### src/rtl/seg_scan_ctrl_pkg.sv
// Shared constants for the multiplexed seven-segment scanner: segment bit
// positions, the all-dark segment word and the default slot length.
package seg_scan_ctrl_pkg;

   localparam int DEFAULT_SLOT_CYCLES = 20000;

   // Bit positions inside the active-low segment word
   localparam int SEG_A  = 0;
   localparam int SEG_G  = 6;
   localparam int SEG_DP = 7;

   // Every segment and the decimal point dark
   localparam logic [7:0] SEG_OFF = 8'hFF;

   // Assemble a full active-low segment word from a dp flag and decoded g..a
   function automatic logic [7:0] seg_word(input logic dp_on, input logic [6:0] gfa_n);
      logic [7:0] w;
      w              = SEG_OFF;
      w[SEG_DP]      = ~dp_on;
      w[SEG_G:SEG_A] = gfa_n;
      return w;
   endfunction

endpackage

### src/rtl/seven_seg.sv
// Hex nibble to active-low seven-segment decoder (bits [6:0] = g..a).
module seven_seg (
   input  logic [3:0] hex,
   output logic [6:0] seg_n
);

   // Standard 0-F glyph table, active-low
   always_comb begin
      case (hex)
         4'h0:    seg_n = 7'b100_0000;
         4'h1:    seg_n = 7'b111_1001;
         4'h2:    seg_n = 7'b010_0100;
         4'h3:    seg_n = 7'b011_0000;
         4'h4:    seg_n = 7'b001_1001;
         4'h5:    seg_n = 7'b001_0010;
         4'h6:    seg_n = 7'b000_0010;
         4'h7:    seg_n = 7'b111_1000;
         4'h8:    seg_n = 7'b000_0000;
         4'h9:    seg_n = 7'b001_0000;
         4'hA:    seg_n = 7'b000_1000;
         4'hB:    seg_n = 7'b000_0011;
         4'hC:    seg_n = 7'b100_0110;
         4'hD:    seg_n = 7'b010_0001;
         4'hE:    seg_n = 7'b000_0110;
         4'hF:    seg_n = 7'b000_1110;
         default: seg_n = 7'b111_1111;
      endcase
   end

endmodule

### src/rtl/seg_scan_ctrl.sv
// Multiplexed common-anode seven-segment scanner with per-digit dp/blank,
// leading-zero suppression, PWM brightness and double-buffered loading.
// The scan reads only the active buffer, which is replaced from the pending
// buffer exactly at the frame boundary, so a frame never mixes old and new data.
module seg_scan_ctrl
   import seg_scan_ctrl_pkg::*;
#(
   parameter int N_DIGITS    = 4,
   parameter int SLOT_CYCLES = DEFAULT_SLOT_CYCLES,
   parameter int BRIGHT_W    = 3
) (
   input  logic                    clk,
   input  logic                    rst_n,
   input  logic [4*N_DIGITS-1:0]   digits,
   input  logic [N_DIGITS-1:0]     dp,
   input  logic [N_DIGITS-1:0]     blank,
   input  logic                    lzs_en,
   input  logic [BRIGHT_W-1:0]     brightness,
   input  logic                    load,
   output logic [7:0]              segments_n,
   output logic [N_DIGITS-1:0]     anodes_n,
   output logic                    frame_tick
);

   localparam int CW = $clog2(SLOT_CYCLES);
   localparam int IW = (N_DIGITS > 1) ? $clog2(N_DIGITS) : 1;
   // Wide enough for (2**BRIGHT_W) * SLOT_CYCLES without overflow
   localparam int OW = BRIGHT_W + CW + 1;

   localparam logic [CW-1:0] SLOT_LAST     = CW'(SLOT_CYCLES - 1);
   localparam logic [IW-1:0] IDX_LAST      = IW'(N_DIGITS - 1);
   localparam logic [OW-1:0] SLOT_CYCLES_W = OW'(SLOT_CYCLES);

   // Scan position
   logic [CW-1:0]           slot_cnt_q, slot_cnt_d;
   logic [IW-1:0]           idx_q, idx_d;

   // Pending (written by load) and active (read by scan) buffers
   logic [4*N_DIGITS-1:0]   pend_digits_q, pend_digits_d;
   logic [N_DIGITS-1:0]     pend_dp_q, pend_dp_d;
   logic [N_DIGITS-1:0]     pend_blank_q, pend_blank_d;
   logic                    pend_lzs_q, pend_lzs_d;
   logic                    pend_valid_q, pend_valid_d;
   logic [4*N_DIGITS-1:0]   act_digits_q, act_digits_d;
   logic [N_DIGITS-1:0]     act_dp_q, act_dp_d;
   logic [N_DIGITS-1:0]     act_blank_q, act_blank_d;
   logic                    act_lzs_q, act_lzs_d;

   // Registered pin drivers
   logic [7:0]              segments_n_q, segments_n_d;
   logic [N_DIGITS-1:0]     anodes_n_q, anodes_n_d;
   logic                    frame_tick_q, frame_tick_d;

   // Combinational helpers
   logic                    slot_wrap_s;
   logic                    frame_wrap_s;
   logic [BRIGHT_W:0]       bright_p1_s;
   logic [OW-1:0]           on_cycles_s;
   logic [N_DIGITS-1:0]     supp_s;
   logic                    zero_run_s;
   logic [3:0]              nibble_s;
   logic                    dp_sel_s;
   logic                    blank_sel_s;
   logic                    supp_sel_s;
   logic                    lit_s;
   logic [6:0]              dec_seg_n_s;

   seven_seg u_seven_seg (
      .hex   (nibble_s),
      .seg_n (dec_seg_n_s)
   );

   // PWM on-time for the current brightness setting
   always_comb begin
      bright_p1_s = {1'b0, brightness} + {{BRIGHT_W{1'b0}}, 1'b1};
      on_cycles_s = (OW'(bright_p1_s) * SLOT_CYCLES_W) >> BRIGHT_W;
   end

   // Leading-zero suppression: walk from the top digit down while nibbles are zero
   always_comb begin
      zero_run_s = 1'b1;
      supp_s     = {N_DIGITS{1'b0}};
      for (int i = N_DIGITS - 1; i >= 0; i--) begin
         zero_run_s = zero_run_s & (act_digits_q[4*i +: 4] == 4'h0);
         supp_s[i]  = act_lzs_q & zero_run_s & (i != 0);
      end
   end

   // Select the active-buffer data for the digit currently being scanned
   always_comb begin
      nibble_s    = act_digits_q[{idx_q, 2'b00} +: 4];
      dp_sel_s    = act_dp_q[idx_q];
      blank_sel_s = act_blank_q[idx_q];
      supp_sel_s  = supp_s[idx_q];
      lit_s       = (OW'(slot_cnt_q) < on_cycles_s) & ~blank_sel_s & ~supp_sel_s;
   end

   // Next-state for scan counters, buffers and pin drivers
   always_comb begin
      slot_wrap_s  = (slot_cnt_q == SLOT_LAST);
      frame_wrap_s = slot_wrap_s & (idx_q == IDX_LAST);

      if (slot_wrap_s) begin
         slot_cnt_d = {CW{1'b0}};
      end else begin
         slot_cnt_d = slot_cnt_q + CW'(1'b1);
      end

      if (frame_wrap_s) begin
         idx_d = {IW{1'b0}};
      end else if (slot_wrap_s) begin
         idx_d = idx_q + IW'(1'b1);
      end else begin
         idx_d = idx_q;
      end

      // Old pending data commits at the boundary even if a new load arrives now
      if (frame_wrap_s && pend_valid_q) begin
         act_digits_d = pend_digits_q;
         act_dp_d     = pend_dp_q;
         act_blank_d  = pend_blank_q;
         act_lzs_d    = pend_lzs_q;
      end else begin
         act_digits_d = act_digits_q;
         act_dp_d     = act_dp_q;
         act_blank_d  = act_blank_q;
         act_lzs_d    = act_lzs_q;
      end

      if (load) begin
         pend_digits_d = digits;
         pend_dp_d     = dp;
         pend_blank_d  = blank;
         pend_lzs_d    = lzs_en;
         pend_valid_d  = 1'b1;
      end else if (frame_wrap_s) begin
         pend_digits_d = pend_digits_q;
         pend_dp_d     = pend_dp_q;
         pend_blank_d  = pend_blank_q;
         pend_lzs_d    = pend_lzs_q;
         pend_valid_d  = 1'b0;
      end else begin
         pend_digits_d = pend_digits_q;
         pend_dp_d     = pend_dp_q;
         pend_blank_d  = pend_blank_q;
         pend_lzs_d    = pend_lzs_q;
         pend_valid_d  = pend_valid_q;
      end

      if (lit_s) begin
         segments_n_d = seg_word(dp_sel_s, dec_seg_n_s);
         for (int i = 0; i < N_DIGITS; i++) begin
            anodes_n_d[i] = ~(idx_q == IW'(i));
         end
      end else begin
         segments_n_d = SEG_OFF;
         anodes_n_d   = {N_DIGITS{1'b1}};
      end

      frame_tick_d = frame_wrap_s;
   end

   // State and output registers with synchronous active-low reset
   always_ff @(posedge clk) begin
      if (!rst_n) begin
         slot_cnt_q    <= {CW{1'b0}};
         idx_q         <= {IW{1'b0}};
         pend_digits_q <= {(4*N_DIGITS){1'b0}};
         pend_dp_q     <= {N_DIGITS{1'b0}};
         pend_blank_q  <= {N_DIGITS{1'b0}};
         pend_lzs_q    <= 1'b0;
         pend_valid_q  <= 1'b0;
         act_digits_q  <= {(4*N_DIGITS){1'b0}};
         act_dp_q      <= {N_DIGITS{1'b0}};
         act_blank_q   <= {N_DIGITS{1'b0}};
         act_lzs_q     <= 1'b0;
         segments_n_q  <= SEG_OFF;
         anodes_n_q    <= {N_DIGITS{1'b1}};
         frame_tick_q  <= 1'b0;
      end else begin
         slot_cnt_q    <= slot_cnt_d;
         idx_q         <= idx_d;
         pend_digits_q <= pend_digits_d;
         pend_dp_q     <= pend_dp_d;
         pend_blank_q  <= pend_blank_d;
         pend_lzs_q    <= pend_lzs_d;
         pend_valid_q  <= pend_valid_d;
         act_digits_q  <= act_digits_d;
         act_dp_q      <= act_dp_d;
         act_blank_q   <= act_blank_d;
         act_lzs_q     <= act_lzs_d;
         segments_n_q  <= segments_n_d;
         anodes_n_q    <= anodes_n_d;
         frame_tick_q  <= frame_tick_d;
      end
   end

   assign segments_n = segments_n_q;
   assign anodes_n   = anodes_n_q;
   assign frame_tick = frame_tick_q;

endmodule

### config.mk
export PLATFORM = ihp-sg13g2
export DESIGN_NAME = seg_scan_ctrl
export DESIGN_NICKNAME = d
export VERILOG_FILES = /design/src/rtl/seg_scan_ctrl_pkg.sv /design/src/rtl/seven_seg.sv /design/src/rtl/seg_scan_ctrl.sv
export SDC_FILE = /design/constraint.sdc
export NUM_CORES = 1
export LEC_CHECK = 0
export BUFFER_PORTS_ARGS = -buffer_cell sg13g2_buf_2
export CAP_MARGIN = 20
export CORE_MARGIN = 20
export CORE_UTILIZATION = 53
export DETAILED_ROUTE_END_ITERATION = 10
export GPL_ROUTABILITY_DRIVEN = 0
export MAX_ROUTING_LAYER = Metal4
export PLACE_DENSITY_LB_ADDON = 0.25
export SYNTH_ARGS = -nofsm -noshare
export SYNTH_HDL_FRONTEND = slang
export SYNTH_HIERARCHICAL = 1
export SYNTH_SLANG_ARGS = --single-unit
### constraint.sdc
create_clock -name clk -period 2.8 [get_ports clk]
set_clock_uncertainty 0.15 [all_clocks]
set_input_delay 0.56 -clock clk [delete_from_list [all_inputs] [get_ports clk]]
set_output_delay 0.56 -clock clk [all_outputs]
set_load 0.005 [all_outputs]
==> results of run 1 <==
-- cell families (layout without fill, tap and decap cells) --
group | after synthesis | after routing
and+or+nand+nor | 192 | 192
DFF | 81 | 81
AOI/OAI and AO/OA | 70 | 70
buffers and inverters | 51 | 134
muxes | 32 | 32
xor gates and xnor gates | 17 | 17
other | 1 | 81
-- layout by cell type, fill, tap and decap left out, types with 4 or more instances in the layout --
master | netlist | layout
sg13g2_a21oi_1 | 8 | 8
sg13g2_a221oi_1 | 4 | 4
sg13g2_a22oi_1 | 17 | 17
sg13g2_and2_1 | 33 | 33
sg13g2_buf_1 | 29 | 40
sg13g2_buf_2 | 2 | 43
sg13g2_buf_8 | 0 | 16
sg13g2_dfrbpq_1 | 81 | 81
sg13g2_inv_1 | 19 | 34
sg13g2_mux2_1 | 26 | 26
sg13g2_mux4_1 | 6 | 6
sg13g2_nand2_1 | 45 | 45
sg13g2_nand2b_1 | 7 | 7
sg13g2_nand3_1 | 37 | 37
sg13g2_nand4_1 | 7 | 7
sg13g2_nor2_1 | 23 | 23
sg13g2_nor2b_1 | 9 | 9
sg13g2_nor4_1 | 15 | 15
sg13g2_o21ai_1 | 38 | 38
sg13g2_tiehi | 1 | 81
sg13g2_xnor2_1 | 10 | 10
sg13g2_xor2_1 | 7 | 7
-- per-layer routing --
metal	track usage, %	wire [um]
Metal5	-	0
Metal4	0.0527	183
Metal3	10.5	5140
Metal2	16.8	6810
-- how the worst max path moves through the flow --
stage | startpoint | end | slack, ps | cells after the start
2_1_floorplan | idx_q[0]$_SDFFE_PP0P_ | segments_n[0]$_SDFF_PN1_ | 1050 | 9
3_3_place_gp | brightness[2] | segments_n[1]$_SDFF_PN1_ | 810 | 8
3_5_place_dp | brightness[2] | segments_n[5]$_SDFF_PN1_ | 690 | 8
4_1_cts | slot_cnt_q[3]$_SDFF_PP0_ | act_digits_q[7]$_SDFFE_PN0P_ | 800 | 7
5_1_grt | slot_cnt_q[3]$_SDFF_PP0_ | act_digits_q[7]$_SDFFE_PN0P_ | 660 | 7
6_report | idx_q[0]$_SDFFE_PP0P_ | segments_n[5]$_SDFF_PN1_ | 790 | 7
-- metrics by stage --
step	hold WS, ps	util [%]
after floorplan	116	-
after global placement	132	61.8
after detailed placement	134	61.8
after CTS	143	65.2
after global routing	162	65.2
final	138	65.2
-- where the power goes --
| group | switching [W] | internal (W) | total [W] |
|---|---|---|---|
| Combinational | 0.0000547 | 0.0000516 | 0.000106 |
| Sequential | 0.0000105 | 0.00159 | 0.00160 |
| Clock | 0.000312 | 0.000447 | 0.000759 |
| Total | 0.000377 | 0.00209 | 0.00246 |
-- critical path: cells and delay by family (launching register included) --
kind,cells,cell delay [ps]
buffers and inverters,3,580
muxes,1,310
AOI/OAI and AO/OA,2,390
DFF,1,250
and+or+nand+nor,1,200
-- flip-flops by register name, indices dropped and copies added (netlist names) --
register and flops:
segments_n 8, idx_q 2, pend_digits_q 16, pend_valid_q 1, pend_lzs_q 1, frame_tick 1, act_digits_q 16, anodes_n 4
slot_cnt_q 15, act_lzs_q 1, pend_dp_q 4, pend_blank_q 4, act_blank_q 4, act_dp_q 4
-- area by class of cell --
class                   count  area (sq um)  share of cell area (%)
clock buffers              17           392                    4.28
clock inverters            15          81.6                   0.891
inverters                  19           103                    1.13
multi-input cells         311          3350                    36.6
flip-flops and latches     81          3970                    43.3
tie cells                  81           588                    6.41
repair buffers             83           680                    7.42
==> flow_summary.json, run 1 <==
{
  "dr_drc_count": 0,
  "synth_area_per_cell_sq_um": 17.4,
  "drt-wirelength-per-cell_um": 20.0,
  "worst_ep_required_time_ps": 2860,
  "critical_path.endpoint_type": "register",
  "drv_fanout": 1,
  "r2r_start": "idx_q[0]$_SDFFE_PP0P_",
  "drtIter0Drc": 204,
  "placed_area_sq_um": 8690,
  "status": "complete, but fails checks",
  "post-synth-top-count-cell": "sg13g2_dfrbpq_1",
  "number_of_global_route_vias_before_repair": 3474,
  "antenna_cells": 0,
  "synthFlopType": "sg13g2_dfrbpq_1",
  "sequential_area_share_after_synthesis_pct": 51.5,
  "tritoncts.num_buffers": 17,
  "dp_cells": 575,
  "dpl.hpwl_um": 9500,
  "totalNegativeSetupSlack_ps": 0,
  "synth_simple_gate_area_share_pct": 22.1,
  "ys_top_cells_by_count": "sg13g2_dfrbpq_1 (81), sg13g2_nand2_1 (45), sg13g2_o21ai_1 (38)",
  "worst_slew_pin_slew_ps": 329,
  "area_growth_syn_to_layout_pct": 19.0,
  "finalCriticalPeriod_ps": 2010,
  "worst-r2r-setup-slack_ps": 790,
  "failed_checks": "fanout limit",
  "worstPathMaxFanout": 8,
  "timing.max_slew.rel_slack_pct": 86.9,
  "detail-route-antenna-nets": 0,
  "count_of_different_cell_masters_after_synthesis": 32,
  "synth.top_cell.area_share_pct": 51.5,
  "worstPathCellList": "buf_1 -> mux4_1 -> inv_1 -> nand3_1 -> a221oi_1 -> buf_1 -> a22oi_1",
  "vias": 3307,
  "ir_worst_vdd_mv": 3.55,
  "ys_warn_count": 4,
  "grt_overflow": 0,
  "largest_family_of_logic_cells_by_synthesized_area": "simple AND/OR/NAND/NOR gates",
  "hold_class": "register to register",
  "grt_pass1_wl_um": 20200,
  "cells_taking_the_most_area_after_synthesis": "sg13g2_dfrbpq_1 (52%), sg13g2_mux2_1 (6.1%), sg13g2_o21ai_1 (4.5%)",
  "finalInstanceArea_sq_um": 9160,
  "reg2reg_depth": 7,
  "launch_point_of_the_worst_hold_path": "pend_blank_q[2]$_SDFFE_PN0P_",
  "die_footprint_sq_um": 25800,
  "die_boundary_height_um": 161,
  "drt_pass1_iterations": 4,
  "clock-sinks": 81,
  "post_synth_instance_area_sq_um": 7700,
  "initial_utilization_pct": 54.8,
  "maximum_number_of_pins_on_one_net_before_global_route_repair": 17,
  "synth-compound-area-share_pct": 9.06,
  "synth.mux.area_fraction_pct": 9.09,
  "max_cap_viol_count": 0,
  "crit_path_top_delay_cell": "sg13g2_buf_1",
  "holdBufCountCts": 0,
  "initial_antenna_violation_count": 0,
  "place.port_buffers": 43,
  "tritoncts": "built",
  "power.density_nw_per_um2": 269,
  "final-instance-count-excl-fill": 607,
  "timing.final.max_slew_violations": 0,
  "rows": 31,
  "drive_above_1_share_pct": 10.5,
  "critical_path.reg2reg.endpoint": "segments_n[5]$_SDFF_PN1_",
  "startpoint_type": "register",
  "hold-path-cell-count": 2,
  "post-cts-setup-buffer-count": 0,
  "post_drt_via_cell_ratio": 5.45,
  "total_leakage_power_nw": 349,
  "whs_endpoint": "act_blank_q[2]$_SDFFE_PN0P_",
  "worst_skew_pair.late_latency_ps": 340,
  "clockRootBuffer": "sg13g2_buf_4",
  "fillCellCount": 718,
  "globalRouteTotalUtil_pct": 9.26,
  "worst_slack_ps": 792,
  "report.power.total_w": 0.00246,
  "cell_count_after_synthesis": 444,
  "finalCritPeriodShare_pct": 71.7,
  "ws_path_type": "register to register",
  "timing.critical_path.slowest_cell_delay_ps": 310,
  "maximum_operating_frequency_mhz": 498,
  "post_synth_xor_area_fraction_pct": 3.20,
  "crit_path_frequent_cell": "sg13g2_buf_1",
  "post_cts.resized_instances": 0,
  "clk_transition_reported_paths_ps": 40,
  "totalWireLength_um": 12100,
  "h-tree-depth": 4,
  "synth_area_leader_cell": "sg13g2_dfrbpq_1",
  "setup_viol": 0,
  "finish.net_count": 625,
  "floorplan.io_pins": 44,
  "die_width_um": 161,
  "well_tap_count": 0,
  "area_of_the_core_sq_um": 14100,
  "final-hold-violation-count": 0,
  "rsz0062_at_grt": "no",
  "critical_path_data_arrival_time_ps": 2070,
  "synth_seq_cells": 81,
  "post-place-ws_ps": 689,
  "clock_path_buffers": 2
}
(Power assumes the default switching activity.)
==> inputs of run 2 (changes only) <==
clock period = 2 ns   (was 2.8 ns; I/O delays follow)
==> run 2 against run 1 <==
The flow still finishes with violations (fanout limit). Non-clock buffer count is 6 higher. Via count increased by 3.6%. Sequential share of layout area is 0.37 points lower. Setup slack got worse by 590 ps. Sequential cell count is the same. Total power up 40%. Clock-buffer cell count stayed put. Fmax grew 12%. Die area stayed put. Clock power is 41% higher. Largest cell class unchanged. Largest power group unchanged.
==> flow_summary.json, run 2 (synthesis gave the netlist of run 1 again) <==
{
  "detail-route-antenna-nets": 0,
  "startpoint_type": "register",
  "power.density_nw_per_um2": 374,
  "tritoncts.num_buffers": 17,
  "grt.busiest_layer": "Metal2",
  "metal3_track_utilization_from_global_routing_pct": 10.5,
  "timing.final.max_slew_violations": 0,
  "registers_with_the_most_flip_flops": "act_digits_q (16), pend_digits_q (16), slot_cnt_q (15)",
  "grt_pass1_wl_um": 20500,
  "finalCriticalPeriod_ps": 1800,
  "ir_worst_vdd_mv": 3.59,
  "number_of_global_route_vias_before_repair": 3514,
  "area_of_the_core_sq_um": 14100,
  "drv_fanout": 1,
  "totalNegativeSetupSlack_ps": 0,
  "globalRouteTotalUtil_pct": 9.29,
  "clock-sinks": 81,
  "total_leakage_power_nw": 347,
  "critical_path_data_arrival_time_ps": 1850,
  "switching_power_w": 0.000534,
  "ws_path_type": "register to register",
  "tritoncts": "built",
  "sw_frac_of_total_pct": 15.5,
  "worst_slew_pin_slew_ps": 404,
  "metal2_routing_resource_usage_after_global_routing_pct": 16.9,
  "die_footprint_sq_um": 25800,
  "post-cts-setup-buffer-count": 0,
  "finalCritPeriodShare_pct": 89.9,
  "post_drt_via_cell_ratio": 5.59,
  "post_cts.resized_instances": 0,
  "die_width_um": 161,
  "setup_viol": 0,
  "worst_slack_ps": 203,
  "well_tap_count": 0,
  "finish.utilization_pct": 65.7,
  "clock_path_buffers": 2,
  "drt_pass1_iterations": 4,
  "failed_checks": "fanout limit",
  "worst-r2r-setup-slack_ps": 200,
  "drtIter0Drc": 248,
  "worst_ep_required_time_ps": 2050,
  "initial_utilization_pct": 54.8,
  "globalRoutemetal4Util_pct": 0.0703,
  "p_comb_share_pct": 4.3,
  "whs_endpoint": "act_dp_q[0]$_SDFFE_PN0P_",
  "h-tree-depth": 4,
  "launch_point_of_the_worst_hold_path": "pend_dp_q[0]$_SDFFE_PN0P_",
  "dr_drc_count": 0,
  "worst_skew_pair.late_latency_ps": 340,
  "r2r_start": "idx_q[0]$_SDFFE_PP0P_",
  "timing.max_slew.rel_slack_pct": 83.9,
  "power.share.sequential_pct": 64.8,
  "worstPathMaxFanout": 8,
  "grt_overflow": 0,
  "initial_antenna_violation_count": 0,
  "vias": 3427,
  "area_growth_syn_to_layout_pct": 20.0,
  "clock_power_share_pct": 30.9,
  "clockRootBuffer": "sg13g2_buf_4",
  "placed_area_sq_um": 8770,
  "critical_path.endpoint_type": "register",
  "post-place-ws_ps": 206,
  "power_report.internal_total_w": 0.00292,
  "hold_class": "register to register",
  "maximum_number_of_pins_on_one_net_before_global_route_repair": 17,
  "rows": 31,
  "rsz0062_at_grt": "no",
  "totalWireLength_um": 12200,
  "fillCellCount": 710,
  "dpl.hpwl_um": 9530,
  "final-hold-violation-count": 0,
  "reg2reg_depth": 7,
  "antenna_cells": 0,
  "place.port_buffers": 43,
  "maximum_operating_frequency_mhz": 556,
  "holdBufCountCts": 0,
  "die_boundary_height_um": 161,
  "clk_transition_reported_paths_ps": 30,
  "finish.net_count": 631,
  "max_cap_viol_count": 0,
  "most_frequent_cells_in_the_layout": "sg13g2_dfrbpq_1 (81), sg13g2_tiehi (81), sg13g2_nand2_1 (45), sg13g2_buf_2 (45), sg13g2_buf_1 (42)",
  "status": "complete, but fails checks",
  "floorplan.io_pins": 44,
  "finalInstanceArea_sq_um": 9240,
  "drive_above_1_share_pct": 11.1,
  "drt-wirelength-per-cell_um": 20.0,
  "hold-path-cell-count": 2,
  "critical_path.reg2reg.endpoint": "segments_n[0]$_SDFF_PN1_"
}
[run 2: changes by cell type in the layout (fill, tap and decap cells not counted), sizes merged]
cell,change
buf,+6
[run 2: cell type report]
| class | instances | area (sq um) | share of cell area (%) |
|---|---|---|---|
| Timing Repair Buffer | 89 | 760 | 8.22 |
| Multi-Input combinational cell | 311 | 3350 | 36.3 |
| Sequential cell | 81 | 3970 | 42.9 |
| Clock buffer | 17 | 392 | 4.24 |
| Inverter | 19 | 103 | 1.12 |
| Tie cell | 81 | 588 | 6.36 |
| Clock inverter | 15 | 81.6 | 0.883 |
[run 2: routing by layer]
metal / vias to the layer above / wire length (um)
Metal1: 1857 / -
Metal2: 1489 / 6650
Metal3: 81 / 5210
Metal4: 0 / 376
Metal5: - / 0
[run 2: critical path, cell delays in order, from the launching register on]
cell and delay [ps]:
sg13g2_dfrbpq_1 320, sg13g2_buf_1 210, sg13g2_mux4_1 260, sg13g2_inv_1 50, sg13g2_nand3_1 180, sg13g2_a221oi_1 170, sg13g2_buf_1 200, sg13g2_a22oi_1 110
[run 2: worst max path at each step]
| stage | from | endpoint | slack [ps] | cells after the start |
|---|---|---|---|---|
| CTS | idx_q[0]$_SDFFE_PP0P_ | segments_n[0]$_SDFF_PN1_ | 210 | 7 |
| detailed placement | brightness[2] | segments_n[0]$_SDFF_PN1_ | 210 | 8 |
| global placement | brightness[2] | segments_n[1]$_SDFF_PN1_ | 260 | 8 |
| finish | idx_q[0]$_SDFFE_PP0P_ | segments_n[0]$_SDFF_PN1_ | 200 | 7 |
| floorplan | idx_q[0]$_SDFFE_PP0P_ | segments_n[0]$_SDFF_PN1_ | 250 | 9 |
| global route | slot_cnt_q[5]$_SDFF_PP0_ | act_digits_q[3]$_SDFFE_PN0P_ | 100 | 6 |
[run 2: through the flow]
| stage | total power [W] | hold WS [ps] | std cells |
|---|---|---|---|
| 2_1_floorplan | 0.00236 | 116 | 524 |
| 3_3_place_gp | 0.00240 | 128 | 581 |
| 3_5_place_dp | 0.00241 | 135 | 581 |
| 4_1_cts | 0.00348 | 127 | 613 |
| 5_1_grt | 0.00357 | 125 | 613 |
| 6_report | 0.00346 | 139 | 613 |
[run 2: power by group through the flow]
| stage | clock network [W] | registers [W] | logic [W] |
|---|---|---|---|
| after floorplan | 0 | 0.00225 | 0.000102 |
| after global placement | 0 | 0.00226 | 0.000142 |
| after detailed placement | 0 | 0.00226 | 0.000146 |
| after CTS | 0.00109 | 0.00224 | 0.000146 |
| final | 0.00107 | 0.00224 | 0.000149 |
| after global routing | 0.00116 | 0.00224 | 0.000168 |
